The PDK used here is ASAP7 with modified .lib files: the timing, capacitance and power values were changed, while the .lef, .gds and wire RC files are unchanged. All results below are for the modified .lib, and differ from what the original PDK gives.

<file path="src/rtl/core_general.vh">
// Shared core-wide widths and decoded-opcode field layout.
// Included inside package and module scopes; holds only localparams, so it carries no guard
// and may be included in more than one scope of the same compilation unit.
//
//   XLEN          data and address width
//   OPLEN         decoded-opcode width
//   JUMP_EN_BIT   decoded-opcode bit that enables a taken jump
//   USE_RD_BIT_M  high bit of the rd-data select field
//   USE_RD_BIT_L  low bit of the rd-data select field
//   USE_RD_*      rd-data select encodings

localparam int unsigned XLEN         = 32;
localparam int unsigned OPLEN        = 9;

localparam int unsigned JUMP_EN_BIT  = 8;
localparam int unsigned USE_RD_BIT_M = 7;
localparam int unsigned USE_RD_BIT_L = 6;

localparam logic [1:0]  USE_RD_ALU    = 2'b00;
localparam logic [1:0]  USE_RD_PC     = 2'b01;
localparam logic [1:0]  USE_RD_MEMORY = 2'b10;
localparam logic [1:0]  USE_RD_COMP   = 2'b11;

</file>
<file path="src/rtl/writeback_pkg.sv">
// Shared types and decoded-opcode field helpers for the writeback stage.
// All widths and encodings come from core_general.vh; nothing is defined locally.
package writeback_pkg;

    `include "core_general.vh"

    localparam int unsigned USE_RD_W = USE_RD_BIT_M - USE_RD_BIT_L + 1;

    typedef logic [XLEN-1:0]     xlen_t;
    typedef logic [OPLEN-1:0]    op_t;
    typedef logic [USE_RD_W-1:0] use_rd_t;
    typedef logic [4:0]          reg_idx_t;

    // Extract the rd-data select field from a decoded opcode.
    function automatic use_rd_t use_rd_field(op_t op);
        return op[USE_RD_BIT_M:USE_RD_BIT_L];
    endfunction

    // Jump-enable flag of a decoded opcode.
    function automatic logic jump_enabled(op_t op);
        return op[JUMP_EN_BIT];
    endfunction

endpackage

</file>
<file path="src/rtl/writeback_if.sv">
// Memory-to-writeback bundle plus the writeback results toward register file and fetch.
//   master : memory-stage side, drives the *_mw inputs and phase_writeback
//   slave  : writeback stage, drives rddata_wr, rdsel_wr, regdata_for_pc,
//            jump_state_wf and stall_writeback
interface writeback_if;
    import writeback_pkg::*;

    logic     phase_writeback;
    logic     jump_state_mw;
    op_t      decoded_op_mw;
    reg_idx_t rdsel_mw;
    xlen_t    next_pc_mw;
    xlen_t    alu_out_mw;
    xlen_t    mem_out_mw;

    xlen_t    rddata_wr;
    reg_idx_t rdsel_wr;
    xlen_t    regdata_for_pc;
    logic     jump_state_wf;
    logic     stall_writeback;

    modport master (
        output phase_writeback,
        output jump_state_mw,
        output decoded_op_mw,
        output rdsel_mw,
        output next_pc_mw,
        output alu_out_mw,
        output mem_out_mw,
        input  rddata_wr,
        input  rdsel_wr,
        input  regdata_for_pc,
        input  jump_state_wf,
        input  stall_writeback
    );

    modport slave (
        input  phase_writeback,
        input  jump_state_mw,
        input  decoded_op_mw,
        input  rdsel_mw,
        input  next_pc_mw,
        input  alu_out_mw,
        input  mem_out_mw,
        output rddata_wr,
        output rdsel_wr,
        output regdata_for_pc,
        output jump_state_wf,
        output stall_writeback
    );

endinterface

</file>
<file path="src/rtl/writeback_rd_data.sv">
// 4:1 register-file write-data mux.
//   sel        rd-data select field of the decoded opcode
//   jump_state comparator result, zero-extended for the COMP source
//   alu_out    ALU result
//   next_pc    PC+4 of the retiring instruction
//   mem_out    data-memory load result
//   rd_data    selected write data; all-X when sel is not a known encoding
module writeback_rd_data
    import writeback_pkg::*;
(
    input  use_rd_t sel,
    input  logic    jump_state,
    input  xlen_t   alu_out,
    input  xlen_t   next_pc,
    input  xlen_t   mem_out,
    output xlen_t   rd_data
);

    // Plain case (not unique): an X/Z select must reach the default and propagate X
    // rather than being resolved to one of the legal sources.
    always_comb begin
        rd_data = 'x;
        case (sel)
            USE_RD_ALU:    rd_data = alu_out;
            USE_RD_PC:     rd_data = next_pc;
            USE_RD_MEMORY: rd_data = mem_out;
            USE_RD_COMP:   rd_data = {{(XLEN-1){1'b0}}, jump_state};
            default:       rd_data = 'x;
        endcase
    end

endmodule

</file>
<file path="src/rtl/writeback.sv">
// Writeback stage of the five-phase core: picks the register-file write data, gates the
// destination index to the writeback phase and forwards jump state/target to fetch.
//   clk, rst : present for interface uniformity with the other stages; the datapath is
//              purely combinational and neither affects any output
//   wb       : writeback_if.slave, memory-stage inputs and writeback outputs
module writeback
    import writeback_pkg::*;
(
    input logic        clk,
    input logic        rst,
    writeback_if.slave wb
);

    use_rd_t use_rd_sel;
    xlen_t   rd_data;

    assign use_rd_sel = use_rd_field(wb.decoded_op_mw);

    writeback_rd_data u_rd_data (
        .sel        (use_rd_sel),
        .jump_state (wb.jump_state_mw),
        .alu_out    (wb.alu_out_mw),
        .next_pc    (wb.next_pc_mw),
        .mem_out    (wb.mem_out_mw),
        .rd_data    (rd_data)
    );

    assign wb.rddata_wr       = rd_data;
    // Outside the writeback phase steer the write to x0, which the register file ignores.
    assign wb.rdsel_wr        = wb.phase_writeback ? wb.rdsel_mw : 5'd0;
    assign wb.regdata_for_pc  = wb.alu_out_mw;
    assign wb.jump_state_wf   = wb.jump_state_mw & jump_enabled(wb.decoded_op_mw)
                                & wb.phase_writeback;
    // Writeback always completes within its phase.
    assign wb.stall_writeback = 1'b0;

    // clk/rst and the remaining opcode bits are intentionally unused in this revision.
    logic unused_inputs;
    assign unused_inputs = ^{clk, rst, wb.decoded_op_mw[USE_RD_BIT_L-1:0]};

endmodule

</file>
<file path="src/flat_wrapper.sv">
// flat-port wrapper written by rule: the top's interface ports become plain ports
module writeback_flat import writeback_pkg::*;
  (clk, rst, wb_phase_writeback, wb_jump_state_mw, wb_decoded_op_mw, wb_rdsel_mw, wb_next_pc_mw, wb_alu_out_mw, wb_mem_out_mw, wb_rddata_wr, wb_rdsel_wr, wb_regdata_for_pc, wb_jump_state_wf, wb_stall_writeback);
  writeback_if wb_i ();
  input logic clk;
  input logic rst;
  input wire logic [$bits(wb_i.phase_writeback)-1:0] wb_phase_writeback;
  input wire logic [$bits(wb_i.jump_state_mw)-1:0] wb_jump_state_mw;
  input wire logic [$bits(wb_i.decoded_op_mw)-1:0] wb_decoded_op_mw;
  input wire logic [$bits(wb_i.rdsel_mw)-1:0] wb_rdsel_mw;
  input wire logic [$bits(wb_i.next_pc_mw)-1:0] wb_next_pc_mw;
  input wire logic [$bits(wb_i.alu_out_mw)-1:0] wb_alu_out_mw;
  input wire logic [$bits(wb_i.mem_out_mw)-1:0] wb_mem_out_mw;
  output wire logic [$bits(wb_i.rddata_wr)-1:0] wb_rddata_wr;
  output wire logic [$bits(wb_i.rdsel_wr)-1:0] wb_rdsel_wr;
  output wire logic [$bits(wb_i.regdata_for_pc)-1:0] wb_regdata_for_pc;
  output wire logic [$bits(wb_i.jump_state_wf)-1:0] wb_jump_state_wf;
  output wire logic [$bits(wb_i.stall_writeback)-1:0] wb_stall_writeback;
  assign wb_i.phase_writeback = wb_phase_writeback;
  assign wb_i.jump_state_mw = wb_jump_state_mw;
  assign wb_i.decoded_op_mw = wb_decoded_op_mw;
  assign wb_i.rdsel_mw = wb_rdsel_mw;
  assign wb_i.next_pc_mw = wb_next_pc_mw;
  assign wb_i.alu_out_mw = wb_alu_out_mw;
  assign wb_i.mem_out_mw = wb_mem_out_mw;
  assign wb_rddata_wr = wb_i.rddata_wr;
  assign wb_rdsel_wr = wb_i.rdsel_wr;
  assign wb_regdata_for_pc = wb_i.regdata_for_pc;
  assign wb_jump_state_wf = wb_i.jump_state_wf;
  assign wb_stall_writeback = wb_i.stall_writeback;
  writeback u_core (.clk(clk), .rst(rst), .wb(wb_i));
endmodule
</file>
<file path="config.mk">
export PLATFORM = asap7
export DESIGN_NAME = writeback_flat
export DESIGN_NICKNAME = d
export VERILOG_FILES = /design/src/rtl/writeback_pkg.sv /design/src/rtl/writeback_if.sv /design/src/rtl/writeback_rd_data.sv /design/src/rtl/writeback.sv /design/src/flat_wrapper.sv
export VERILOG_INCLUDE_DIRS = /design/src /design/src/rtl
export SDC_FILE = /design/constraint.sdc
export NUM_CORES = 1
export LEC_CHECK = 0
export ABC_AREA = 1
export BUFFER_PORTS_ARGS = -buffer_cell BUFx2_ASAP7_75t_R
export CORE_MARGIN = 1
export CORE_UTILIZATION = 44
export CORNER = WC
export DETAILED_ROUTE_END_ITERATION = 7
export PLACE_DENSITY = 0.85
export SYNTH_ARGS = -nofsm -noshare
export SYNTH_HDL_FRONTEND = slang
export SYNTH_HIERARCHICAL = 1
export SYNTH_MINIMUM_KEEP_SIZE = 0
export SYNTH_SLANG_ARGS = --single-unit
export TNS_END_PERCENT = 30
export WC_NLDM_LIB_FILES = /design/modified/asap7sc7p5t_AO_RVT_SS_nldm_211120.lib /design/modified/asap7sc7p5t_INVBUF_RVT_SS_nldm_220122.lib /design/modified/asap7sc7p5t_OA_RVT_SS_nldm_211120.lib /design/modified/asap7sc7p5t_SIMPLE_RVT_SS_nldm_211120.lib /design/modified/asap7sc7p5t_SEQ_RVT_SS_nldm_220123.lib
</file>
<file path="constraint.sdc">
# times in ps, capacitances in fF
create_clock -name vclk -period 270
set_clock_uncertainty 5 [all_clocks]
set_input_delay 13.5 -clock vclk [all_inputs]
set_output_delay 13.5 -clock vclk [all_outputs]
set_load 5 [all_outputs]
</file>
<file path="asap7_excerpts/config.mk">
# From asap7/config.mk (excerpt)
# A value set with ?= is a default, which the design's own settings replace.
export DONT_USE_CELLS          = *x1p*_ASAP7* *xp*_ASAP7*
export DONT_USE_CELLS          += SDF* ICG*
export MIN_ROUTING_LAYER       ?= M2
export MIN_CLK_ROUTING_LAYER   ?= M4
export MAX_ROUTING_LAYER       ?= M7
</file>
<file path="asap7_excerpts/tech.lef">
# From asap7/lef/asap7_tech_1x_201209.lef (excerpt)
LAYER M2
  TYPE ROUTING ;
  DIRECTION HORIZONTAL ;
  WIDTH 0.018 ;
  PITCH 0.045 0.036 ;
END M2
LAYER M3
  TYPE ROUTING ;
  DIRECTION VERTICAL ;
  PITCH 0.036 ;
  WIDTH 0.018 ;
END M3
LAYER M4
  TYPE ROUTING ;
  DIRECTION HORIZONTAL ;
  PITCH 0.048 ;
  WIDTH 0.024 ;
END M4
LAYER M5
  TYPE ROUTING ;
  DIRECTION VERTICAL ;
  PITCH 0.048 ;
  WIDTH 0.024 ;
END M5
LAYER M6
  TYPE ROUTING ;
  DIRECTION HORIZONTAL ;
  PITCH 0.064 ;
  WIDTH 0.032 ;
END M6
LAYER M7
  TYPE ROUTING ;
  DIRECTION VERTICAL ;
  PITCH 0.064 ;
  WIDTH 0.032 ;
  TYPE ROUTING ;
  DIRECTION VERTICAL ;
END M7
# From asap7/lef/asap7sc7p5t_28_R_1x_220121a.lef (excerpt)
SITE asap7sc7p5t
  CLASS CORE ;
  SIZE 0.054 BY 0.270 ;
END asap7sc7p5t
</file>
<file path="asap7_excerpts/setRC.tcl">
# From asap7/setRC.tcl (excerpt)
# Resistance in kohm and capacitance in fF, per um of wire. Final timing uses extracted values instead.
set_layer_rc -layer M2 -resistance 4.62311E-02 -capacitance 1.84542E-01
set_layer_rc -layer M3 -resistance 3.63251E-02 -capacitance 1.53955E-01
set_layer_rc -layer M4 -resistance 2.03083E-02 -capacitance 1.89434E-01
set_layer_rc -layer M5 -resistance 1.93005E-02 -capacitance 1.71593E-01
set_layer_rc -layer M6 -resistance 1.18619E-02 -capacitance 1.76146E-01
set_layer_rc -layer M7 -resistance 1.25311E-02 -capacitance 1.47030E-01
set_wire_rc -signal -resistance 3.23151E-02 -capacitance 1.73323E-01
set_wire_rc -clock -resistance 5.13971E-02 -capacitance 1.44549E-01
</file>
<file path="asap7_excerpts/modified/cells.lib">
/* modified .lib (not the original values) */
/* Excerpt of the modified library that the flow read. Cells: for some kinds of gate, the type with
   the most instances after synthesis of the first run. It also covers part of the worst setup path
   after synthesis of the first run. Delay tables are given for some arcs of that path, cut to the
   rows and columns near its slews and loads. Further tables are examples, with their first few
   index points only. Units and nominal conditions, the same in each file, are given once. Other
   cells, attributes and tables are omitted. */
/* /design/modified/asap7sc7p5t_AO_RVT_SS_nldm_211120.lib (modified) */
library (asap7sc7p5t_AO_RVT_SS_nldm_211120) {
  delay_model : table_lookup;
  capacitive_load_unit (1,ff);
  leakage_power_unit : "1pW";
  time_unit : "1ps";
  voltage_unit : "1V";
  nom_voltage : 0.63;
  lu_table_template (delay_template_7x7_x1) {
    variable_1 : input_net_transition;
    variable_2 : total_output_net_capacitance;
  }
  cell (AOI21x1_ASAP7_75t_R) {
    area : 0.11664;
    leakage_power () {
      value : 1139.53;
    }
    pin (Y) {
      direction : output;
      function : "(!A1 * !B) + (!A2 * !B)";
      timing () {
        related_pin : "A1";
        timing_sense : negative_unate;
        timing_type : combinational;
        cell_rise (delay_template_7x7_x1) {
          index_1 ("5, 10, 20");
          index_2 ("0.36, 0.72, 1.44");
          values ( \
            "12.0445, 14.5027, 19.2358", \
            "13.2334, 15.7095, 20.5111", \
            "15.4834, 18.0804, 22.9073" \
          );
        }
      }
    }
    pin (A1) {
      direction : input;
      capacitance : 0.875032;
    }
    pin (A2) {
      direction : input;
      capacitance : 0.752549;
    }
    pin (B) {
      direction : input;
      capacitance : 0.906397;
    }
  }
}
/* /design/modified/asap7sc7p5t_INVBUF_RVT_SS_nldm_220122.lib (modified) */
library (asap7sc7p5t_INVBUF_RVT_SS_nldm_211120) {
  lu_table_template (delay_template_7x7_x1) {
    variable_1 : input_net_transition;
    variable_2 : total_output_net_capacitance;
  }
  power_lut_template (power_template_7x7_x1) {
    variable_1 : input_transition_time;
    variable_2 : total_output_net_capacitance;
  }
  cell (BUFx2_ASAP7_75t_R) {
    area : 0.0729;
    leakage_power () {
      value : 1433.28;
    }
    pin (Y) {
      direction : output;
      function : "A";
      internal_power () {
        related_pin : "A";
        rise_power (power_template_7x7_x1) {
          index_1 ("5, 10, 20");
          index_2 ("1.44, 2.88, 5.76");
          values ( \
            "0.115025, 0.120264, 0.124364", \
            "0.113434, 0.118498, 0.122642", \
            "0.109936, 0.114227, 0.118601" \
          );
        }
      }
    }
    pin (A) {
      direction : input;
      capacitance : 0.420395;
    }
  }
  cell (BUFx3_ASAP7_75t_R) {
    area : 0.08748;
    pin (Y) {
      direction : output;
      function : "A";
      timing () {
        related_pin : "A";
        timing_sense : positive_unate;
        timing_type : combinational;
        cell_rise (delay_template_7x7_x1) {
          index_1 ("20, 40");
          index_2 ("11.52, 23.04, 46.08");
          values ( \
            "56.7492, 84.7859, 140.554", \
            "64.3308, 92.4053, 148.188" \
          );
        }
      }
    }
    pin (A) {
      direction : input;
      capacitance : 0.487797;
    }
  }
  cell (BUFx6f_ASAP7_75t_R) {
    area : 0.1458;
    pin (Y) {
      direction : output;
      function : "A";
      timing () {
        related_pin : "A";
        timing_sense : positive_unate;
        timing_type : combinational;
        cell_fall (delay_template_7x7_x1) {
          index_1 ("5, 10");
          index_2 ("5.76, 11.52, 23.04");
          values ( \
            "30.3028, 36.6678, 47.9676", \
            "32.3667, 38.6763, 49.9817" \
          );
        }
      }
    }
    pin (A) {
      direction : input;
      capacitance : 0.928969;
    }
  }
  cell (INVx3_ASAP7_75t_R) {
    area : 0.0729;
    leakage_power () {
      value : 1209.24;
    }
    pin (Y) {
      direction : output;
      function : "!A";
      internal_power () {
        related_pin : "A";
        rise_power (power_template_7x7_x1) {
          index_1 ("5, 10, 20");
          index_2 ("1.44, 2.88");
          values ( \
            "0.156176, 0.16007", \
            "0.149324, 0.152591", \
            "0.145092, 0.149074" \
          );
        }
      }
    }
    pin (A) {
      direction : input;
      capacitance : 1.23163;
    }
  }
  cell (INVx4_ASAP7_75t_R) {
    area : 0.08748;
    pin (Y) {
      direction : output;
      function : "!A";
      timing () {
        related_pin : "A";
        timing_sense : negative_unate;
        timing_type : combinational;
        cell_rise (delay_template_7x7_x1) {
          index_1 ("10, 20, 40");
          index_2 ("5.76, 11.52");
          values ( \
            "19.4397, 30.9047", \
            "23.9638, 35.4115", \
            "32.052, 44.6725" \
          );
        }
      }
    }
    pin (A) {
      direction : input;
      capacitance : 1.6282;
    }
  }
}
/* /design/modified/asap7sc7p5t_SIMPLE_RVT_SS_nldm_211120.lib (modified) */
library (asap7sc7p5t_SIMPLE_RVT_SS_nldm_211120) {
  lu_table_template (delay_template_7x7_x1) {
    variable_1 : input_net_transition;
    variable_2 : total_output_net_capacitance;
  }
  power_lut_template (power_template_7x7_x1) {
    variable_1 : input_transition_time;
    variable_2 : total_output_net_capacitance;
  }
  cell (NAND3x1_ASAP7_75t_R) {
    area : 0.16038;
    leakage_power () {
      value : 643.174;
    }
    pin (Y) {
      direction : output;
      function : "(!A) + (!B) + (!C)";
      timing () {
        related_pin : "A";
        timing_sense : negative_unate;
        timing_type : combinational;
        cell_fall (delay_template_7x7_x1) {
          index_1 ("20, 40, 80");
          index_2 ("1.44, 2.88");
          values ( \
            "20.1765, 27.2911", \
            "25.7953, 34.5616", \
            "32.7786, 44.6317" \
          );
        }
      }
      internal_power () {
        related_pin : "C";
        rise_power (power_template_7x7_x1) {
          index_1 ("5, 10, 20");
          index_2 ("0.72, 1.44, 2.88");
          values ( \
            "0.366891, 0.367237, 0.36751", \
            "0.363595, 0.363884, 0.364574", \
            "0.356512, 0.358459, 0.357569" \
          );
        }
      }
    }
    pin (A) {
      direction : input;
      capacitance : 1.2053;
    }
    pin (B) {
      direction : input;
      capacitance : 1.17111;
    }
    pin (C) {
      direction : input;
      capacitance : 1.11928;
    }
  }
  cell (NAND3x2_ASAP7_75t_R) {
    area : 0.2916;
    pin (Y) {
      direction : output;
      function : "(!A) + (!B) + (!C)";
      timing () {
        related_pin : "B";
        timing_sense : negative_unate;
        timing_type : combinational;
        cell_rise (delay_template_7x7_x1) {
          index_1 ("40, 80, 160");
          index_2 ("2.88, 5.76");
          values ( \
            "40.3839, 51.0719", \
            "54.5476, 67.9575", \
            "74.4251, 92.7543" \
          );
        }
      }
    }
    pin (A) {
      direction : input;
      capacitance : 2.46724;
    }
    pin (B) {
      direction : input;
      capacitance : 2.40927;
    }
    pin (C) {
      direction : input;
      capacitance : 2.20627;
    }
  }
  cell (NOR2x2_ASAP7_75t_R) {
    area : 0.1458;
    leakage_power () {
      value : 2299.3;
    }
    pin (Y) {
      direction : output;
      function : "(!A * !B)";
      timing () {
        related_pin : "A";
        timing_sense : negative_unate;
        timing_type : combinational;
        cell_rise (delay_template_7x7_x1) {
          index_1 ("5, 10, 20");
          index_2 ("1.44, 2.88, 5.76");
          values ( \
            "23.205, 31.0555, 46.5558", \
            "25.9026, 33.8076, 49.366", \
            "30.5619, 38.5179, 54.1351" \
          );
        }
      }
    }
    pin (A) {
      direction : input;
      capacitance : 1.66532;
    }
    pin (B) {
      direction : input;
      capacitance : 1.77304;
    }
  }
  cell (TIELOx1_ASAP7_75t_R) {
    area : 0.04374;
    leakage_power () {
      value : 1.78757;
    }
    pin (L) {
      direction : output;
      function : "0";
    }
  }
}
</file>
(results with the modified .lib)
Cells and area after synthesis of the first run, for the excerpt's cell types
- instances and area (cell ; number ; area of all instances (sq um)):
    NAND3x1 ; 66 ; 10.585
    BUFx2 ; 39 ; 2.843
    NAND3x2 ; 31 ; 9.040
    BUFx3 ; 6 ; 0.525
    INVx3 ; 4 ; 0.292
    INVx4 ; 3 ; 0.262
    BUFx6f ; 1 ; 0.146
    NOR2x2 ; 1 ; 0.146
    AOI21x1 ; 1 ; 0.117
    TIELOx1 ; 1 ; 0.044
    other types (5) ; 46 ; 6.823
    all cells ; 199 ; 30.822

Slew, load and delay along the worst setup path after synthesis of the first run
Ideal clock, no wire load.
- path type: input to output
- arrival at the input port: 13.5 ps
- arcs (cell ; timing arc ; edges ; input slew (ps) ; output load (fF) ; arc delay (ps) ; output arrival (ps)):
    BUFx6f ; A->Y ; fall->fall ; 0.0 ; 5.79 ; 28.3 ; 41.8
    INVx4 ; A->Y ; fall->rise ; 19.3 ; 5.95 ; 24.0 ; 65.8
    BUFx3 ; A->Y ; rise->rise ; 31.6 ; 12.04 ; 62.4 ; 128.2
    NAND3x1 ; A->Y ; rise->fall ; 70.9 ; 2.32 ; 38.0 ; 166.2
    NAND3x2 ; B->Y ; fall->rise ; 48.0 ; 5.00 ; 51.5 ; 217.7
- data arrival time: 217.7 ps
- data required time: 251.5 ps
- setup slack: 33.8 ps

(results with the modified .lib)
==> flow_summary.toml, run 1 <==
[global_routing]
grt_max_degree = 17
overflow = 0
track_usage_pct = 8.64
first_global_vias = 2611
grt_pass1_wl_um = 1230

[power_and_ir_drop]
p_clk_share_pct = 0
p_switching_uw = 86.2
peakVddDrop_mv = 0.749
swShare_pct = 61.3
p_leak_uw = 0.308
power_frac_comb_pct = 100.0
p_per_area_nw_per_um2 = 3170
p_int_uw = 54.0
seqPwrFrac_pct = 0

[critical_path]
critPathLaunchType = "primary input"
required_ps = 252
crit_type = "primary input to output pin"
worstPathMaxFanout = 12
worstPathArrival_ps = 255
endpoint_kind = "output pin"

[synth]
syn_area_um2 = 30.8
yosys.area.top_type = "NAND3x1"
synth_cell_type_count = 15
synthTopCellsByArea = "NAND3x1 (34%), NAND3x2 (29%), NAND2x2 (17%)"
synth_warnings = 34
synth_top_area_share_pct = 34.3
syn_avg_cell_area_um2 = 0.155
synthCells = 199
synth_nets = 313
synth_seq_area_share_pct = 0

[drt]
highest_layer = "M5"
via_per_inst = 5.80
antenna_left = 0
wl_m4_um = 94
wl_m3_um = 372
wire_per_inst_um = 1.94
via_count = 2342
wl_m2_um = 231
drt_iter0_drc = 21
finalWirelength_um = 784
drt-pass1-iter-count = 3
drc = 0

[cells_and_area]
syn_to_final_growth_pct = 43.7
nets = 460
nFlopsAndLatches = 0
n_antenna_cell = 0
fillers = 348
register_area_um2 = 0
final_cell_area_um2 = 44.3
fin_util_pct = 65.7
nClkBuffers = 0
instances_no_fill = 404
drive_gt1_share_pct = 79.1

[floorplanning]
ios = 185
die_width_um = 10.4
die_area_um2 = 108
die_h_um = 10.4
std_cell_rows = 30
initial_core_util_pct = 45.8
core_area_um2 = 67.4

[placed_design]
numPortBuffers = 176
dp_cells = 402
place_congestion = 0.542
dp_slack_ps = -24.0
post-dp-hpwl_um = 704
placed_cell_area_um2 = 42.8

[clock_tree]
cts_hold_buf = 0

[timing]
worst_pin_slew_ps = 107
period_needed_ps = 274
fin_ws_ps = -3.65
fin_crit_sh_pct = 101
final-setup-viol-count = 4
rsz0062_at_grt = "true"
fmax_mhz = 3650
finalMaxSlewViolations = 0
finalHoldViolations = 0
relSlewSlack_pct = 66.4

[flow_run]
maxCapViolCount = 0

[min_path]
hold_path.class = "primary input to output pin"

[outcome]
violations = "negative setup slack"
status = "complete, but fails checks"
## critical path, stage by stage
cell and delay (ps):
BUFx12f 25, NOR2x2 38, BUFx10 64, NAND2x2 28, NAND3x2 24, BUFx2 54
## cells in the final DEF (no fill, tap or decap)
master	instances
BUFx3	5
INVx3	4
BUFx2	167
NAND3x2	32
INVx2	1
INVx1	2
BUFx4f	4
NAND2x2	35
BUFx10	1
NAND3x1	65
BUFx6f	16
NOR2x2	1
AOI21x1	1
NAND2x1	3
TIELOx1	1
INVx4	3
BUFx12f	3
## power by group through the flow
| stage | Clock [µW] | Sequential (µW) | Combinational, µW |
|---|---|---|---|
| 2_1_floorplan | 0 | 0 | 95.6 |
| 3_3_place_gp | 0 | 0 | 135 |
| 3_5_place_dp | 0 | 0 | 136 |
| 4_1_cts | 0 | 0 | 137 |
| 5_1_grt | 0 | 0 | 146 |
| 6_report | 0 | 0 | 141 |
## area by class of cell
class | instances | area [µm²] | share of cell area [%]
tie cells | 1 | 0.0437 | 0.0988
inverters | 10 | 0.700 | 1.58
multi-input cells | 137 | 25.4 | 57.3
well taps | 60 | 1.75 | 3.95
repair buffers | 196 | 16.4 | 37.0
## cells in the mapped netlist, drive strengths merged
cell type / n
INV: 10
BUF: 51
NAND2: 38
TIELO: 1
NAND3: 97
NOR2: 1
AOI21: 1
## stage by stage
stage / hold WS [ps] / TNS [ps] / total power [µW]
finish: 94.6 / -7.80 / 141
global route: 97.2 / -150 / 146
CTS: 95.3 / -453 / 137
detailed placement: 95.2 / -637 / 136
global placement: 94.4 / -597 / 135
floorplan: 50.3 / 0 / 95.6
## routing by layer
metal  up-vias  global-route usage [%]
M1         891                       -
M2        1150                    16.0
M3         199                    17.8
M4         102                    3.90
M5           0                    4.37
M6           0                       0
M7           -                       0
## worst paths after layout
check / slack (ps) / depth (start not counted) / end / start
max: -4 / 6 / wb_rddata_wr[5] / wb_decoded_op_mw[6]
min: 95 / 2 / wb_regdata_for_pc[31] / wb_alu_out_mw[31]
## repair_timing
item	in CTS	in global routing
gates cloned	0	1
gates resized for setup	4	31
endpoints found under the setup margin	31	32
pin swaps	0	2
setup buffers	0	1
## cell families after synthesis
family / after synthesis / synth area share, %
buf+inv: 61 / 17.9
simple gates: 136 / 81.6
compound gates: 1 / 0.378
other cells: 1 / 0.142
Note: power is estimated with default switching activity, not from simulation.
==> run 2, diff against run 1 <==
--- a/config.mk
+++ b/config.mk
@@ -12,6 +12,7 @@
 export CORE_UTILIZATION = 44
 export CORNER = WC
 export DETAILED_ROUTE_END_ITERATION = 7
+export MAX_ROUTING_LAYER = M5
 export PLACE_DENSITY = 0.85
 export SYNTH_ARGS = -nofsm -noshare
 export SYNTH_HDL_FRONTEND = slang
(results with the modified .lib)
==> run 2 against run 1 <==
Wire length increased by 3.6%. Sequential cell count did not move. The run now ends clean. Via count grew 1.5%. Count of clock-buffer cells in the layout unchanged. Power is 3.1% higher. Combinational power is 3% higher. Cell count is the same. Largest cell class unchanged. Critical endpoint is now wb_rddata_wr[15]. First-iteration DRC count rose by 81%.
==> flow_summary.toml, run 2 (synthesized netlist as in run 1, its figures left out) <==
[global_routing]
first_global_vias = 2649
grt_max_degree = 17
grt_pass1_wl_um = 1280
track_usage_pct = 11.8
overflow = 0

[floorplanning]
die_width_um = 10.4
ios = 185
core_area_um2 = 67.4
std_cell_rows = 30
initial_core_util_pct = 45.8
die_h_um = 10.4
die_area_um2 = 108

[drt]
drt_iter0_drc = 38
wire_per_inst_um = 2.01
via_count = 2376
antenna_left = 0
drc = 0
drt-pass1-iter-count = 2
via_per_inst = 5.88
finalWirelength_um = 812

[clock_tree]
cts_hold_buf = 0

[critical_path]
cp_common_cell = "BUFx12f"
crit_type = "primary input to output pin"
worstPathArrival_ps = 245
slowest_stage = "BUFx4f"
critPathBufInv = 4
cp_cell_sequence = "BUFx12f -> NOR2x2 -> BUFx6f -> BUFx12f -> NAND2x2 -> NAND3x2 -> BUFx4f"
worstPathMaxFanout = 6
cp_top_family = "buffers and inverters"
cp_slowest_stage_delay_ps = 43
required_ps = 252
critPathLaunchType = "primary input"
endpoint_kind = "output pin"

[placed_design]
post-dp-hpwl_um = 709
numPortBuffers = 176
place_congestion = 0.578
dp_cells = 402

[power_and_ir_drop]
p_per_area_nw_per_um2 = 3200
peakVddDrop_mv = 0.744
p_leak_uw = 0.325

[timing]
relSlewSlack_pct = 66.2
finalHoldViolations = 0
worst_pin_slew_ps = 108
fmax_mhz = 3800
rsz0062_at_grt = "true"
fin_crit_sh_pct = 97.6
period_needed_ps = 263
final-setup-viol-count = 0
finalMaxSlewViolations = 0

[min_path]
hold_path.class = "primary input to output pin"

[cells_and_area]
drive_gt1_share_pct = 79.9
register_area_um2 = 0
syn_to_final_growth_pct = 47.0
fin_util_pct = 67.3
nFlopsAndLatches = 0
instances_no_fill = 404
final_common_cell = "BUFx2"
nets = 460
nClkBuffers = 0
n_antenna_cell = 0
final_cell_mix = "BUFx2 (161), NAND3x1 (62), NAND2x2 (35), NAND3x2 (35), BUFx6f (21)"

[flow_run]
maxCapViolCount = 0

[outcome]
status = "finished, final reports clean"
## run 2: metrics by stage
step | setup WS [ps] | TNS [ps] | hold slack, ps | instance area, µm² | total power (µW)
final | 6.61 | 0 | 95.2 | 45.3 | 145
after global routing | -2.04 | -6.05 | 97.6 | 45.3 | 150
after CTS | -9.91 | -133 | 95.4 | 44.1 | 142
after detailed placement | -24.0 | -635 | 95.4 | 42.8 | 136
after global placement | -21.5 | -596 | 94.5 | 42.8 | 135
after floorplan | 33.8 | 0 | 50.3 | 30.8 | 95.6
## run 2: what timing repair did
item,4_1_cts,5_1_grt
hold endpoints to repair,0,0
pin swaps,1,4
resized for setup,36,21
endpoints found under the setup margin,31,31
setup buffers,1,0
gates cloned,1,0
## run 2: area by class of cell
class | count | area, µm²
Multi-Input combinational cell | 137 | 25.8
Fill cell | 365 | 22.0
Timing Repair Buffer | 196 | 17.0
Tap cell | 60 | 1.75
Inverter | 10 | 0.700
Tie cell | 1 | 0.0437
## run 2: report_power, final
part	switching, µW	internal (µW)
clock network	0	0
registers	0	0
logic	87.8	56.7
total	87.8	56.7
## run 2: final timing paths
kind / startpoint / to / cells after the start
setup / recovery: wb_decoded_op_mw[7] / wb_rddata_wr[15] / 7
hold / removal: wb_alu_out_mw[31] / wb_regdata_for_pc[31] / 2
## run 2: layer usage
| layer | GRT usage (%) | wire length, µm |
|---|---|---|
| M6 | - | 0 |
| M2 | 17.8 | 261 |
| M4 | 2.79 | 69 |
| M3 | 17.7 | 371 |
| M7 | - | 0 |
| M5 | 6.15 | 109 |
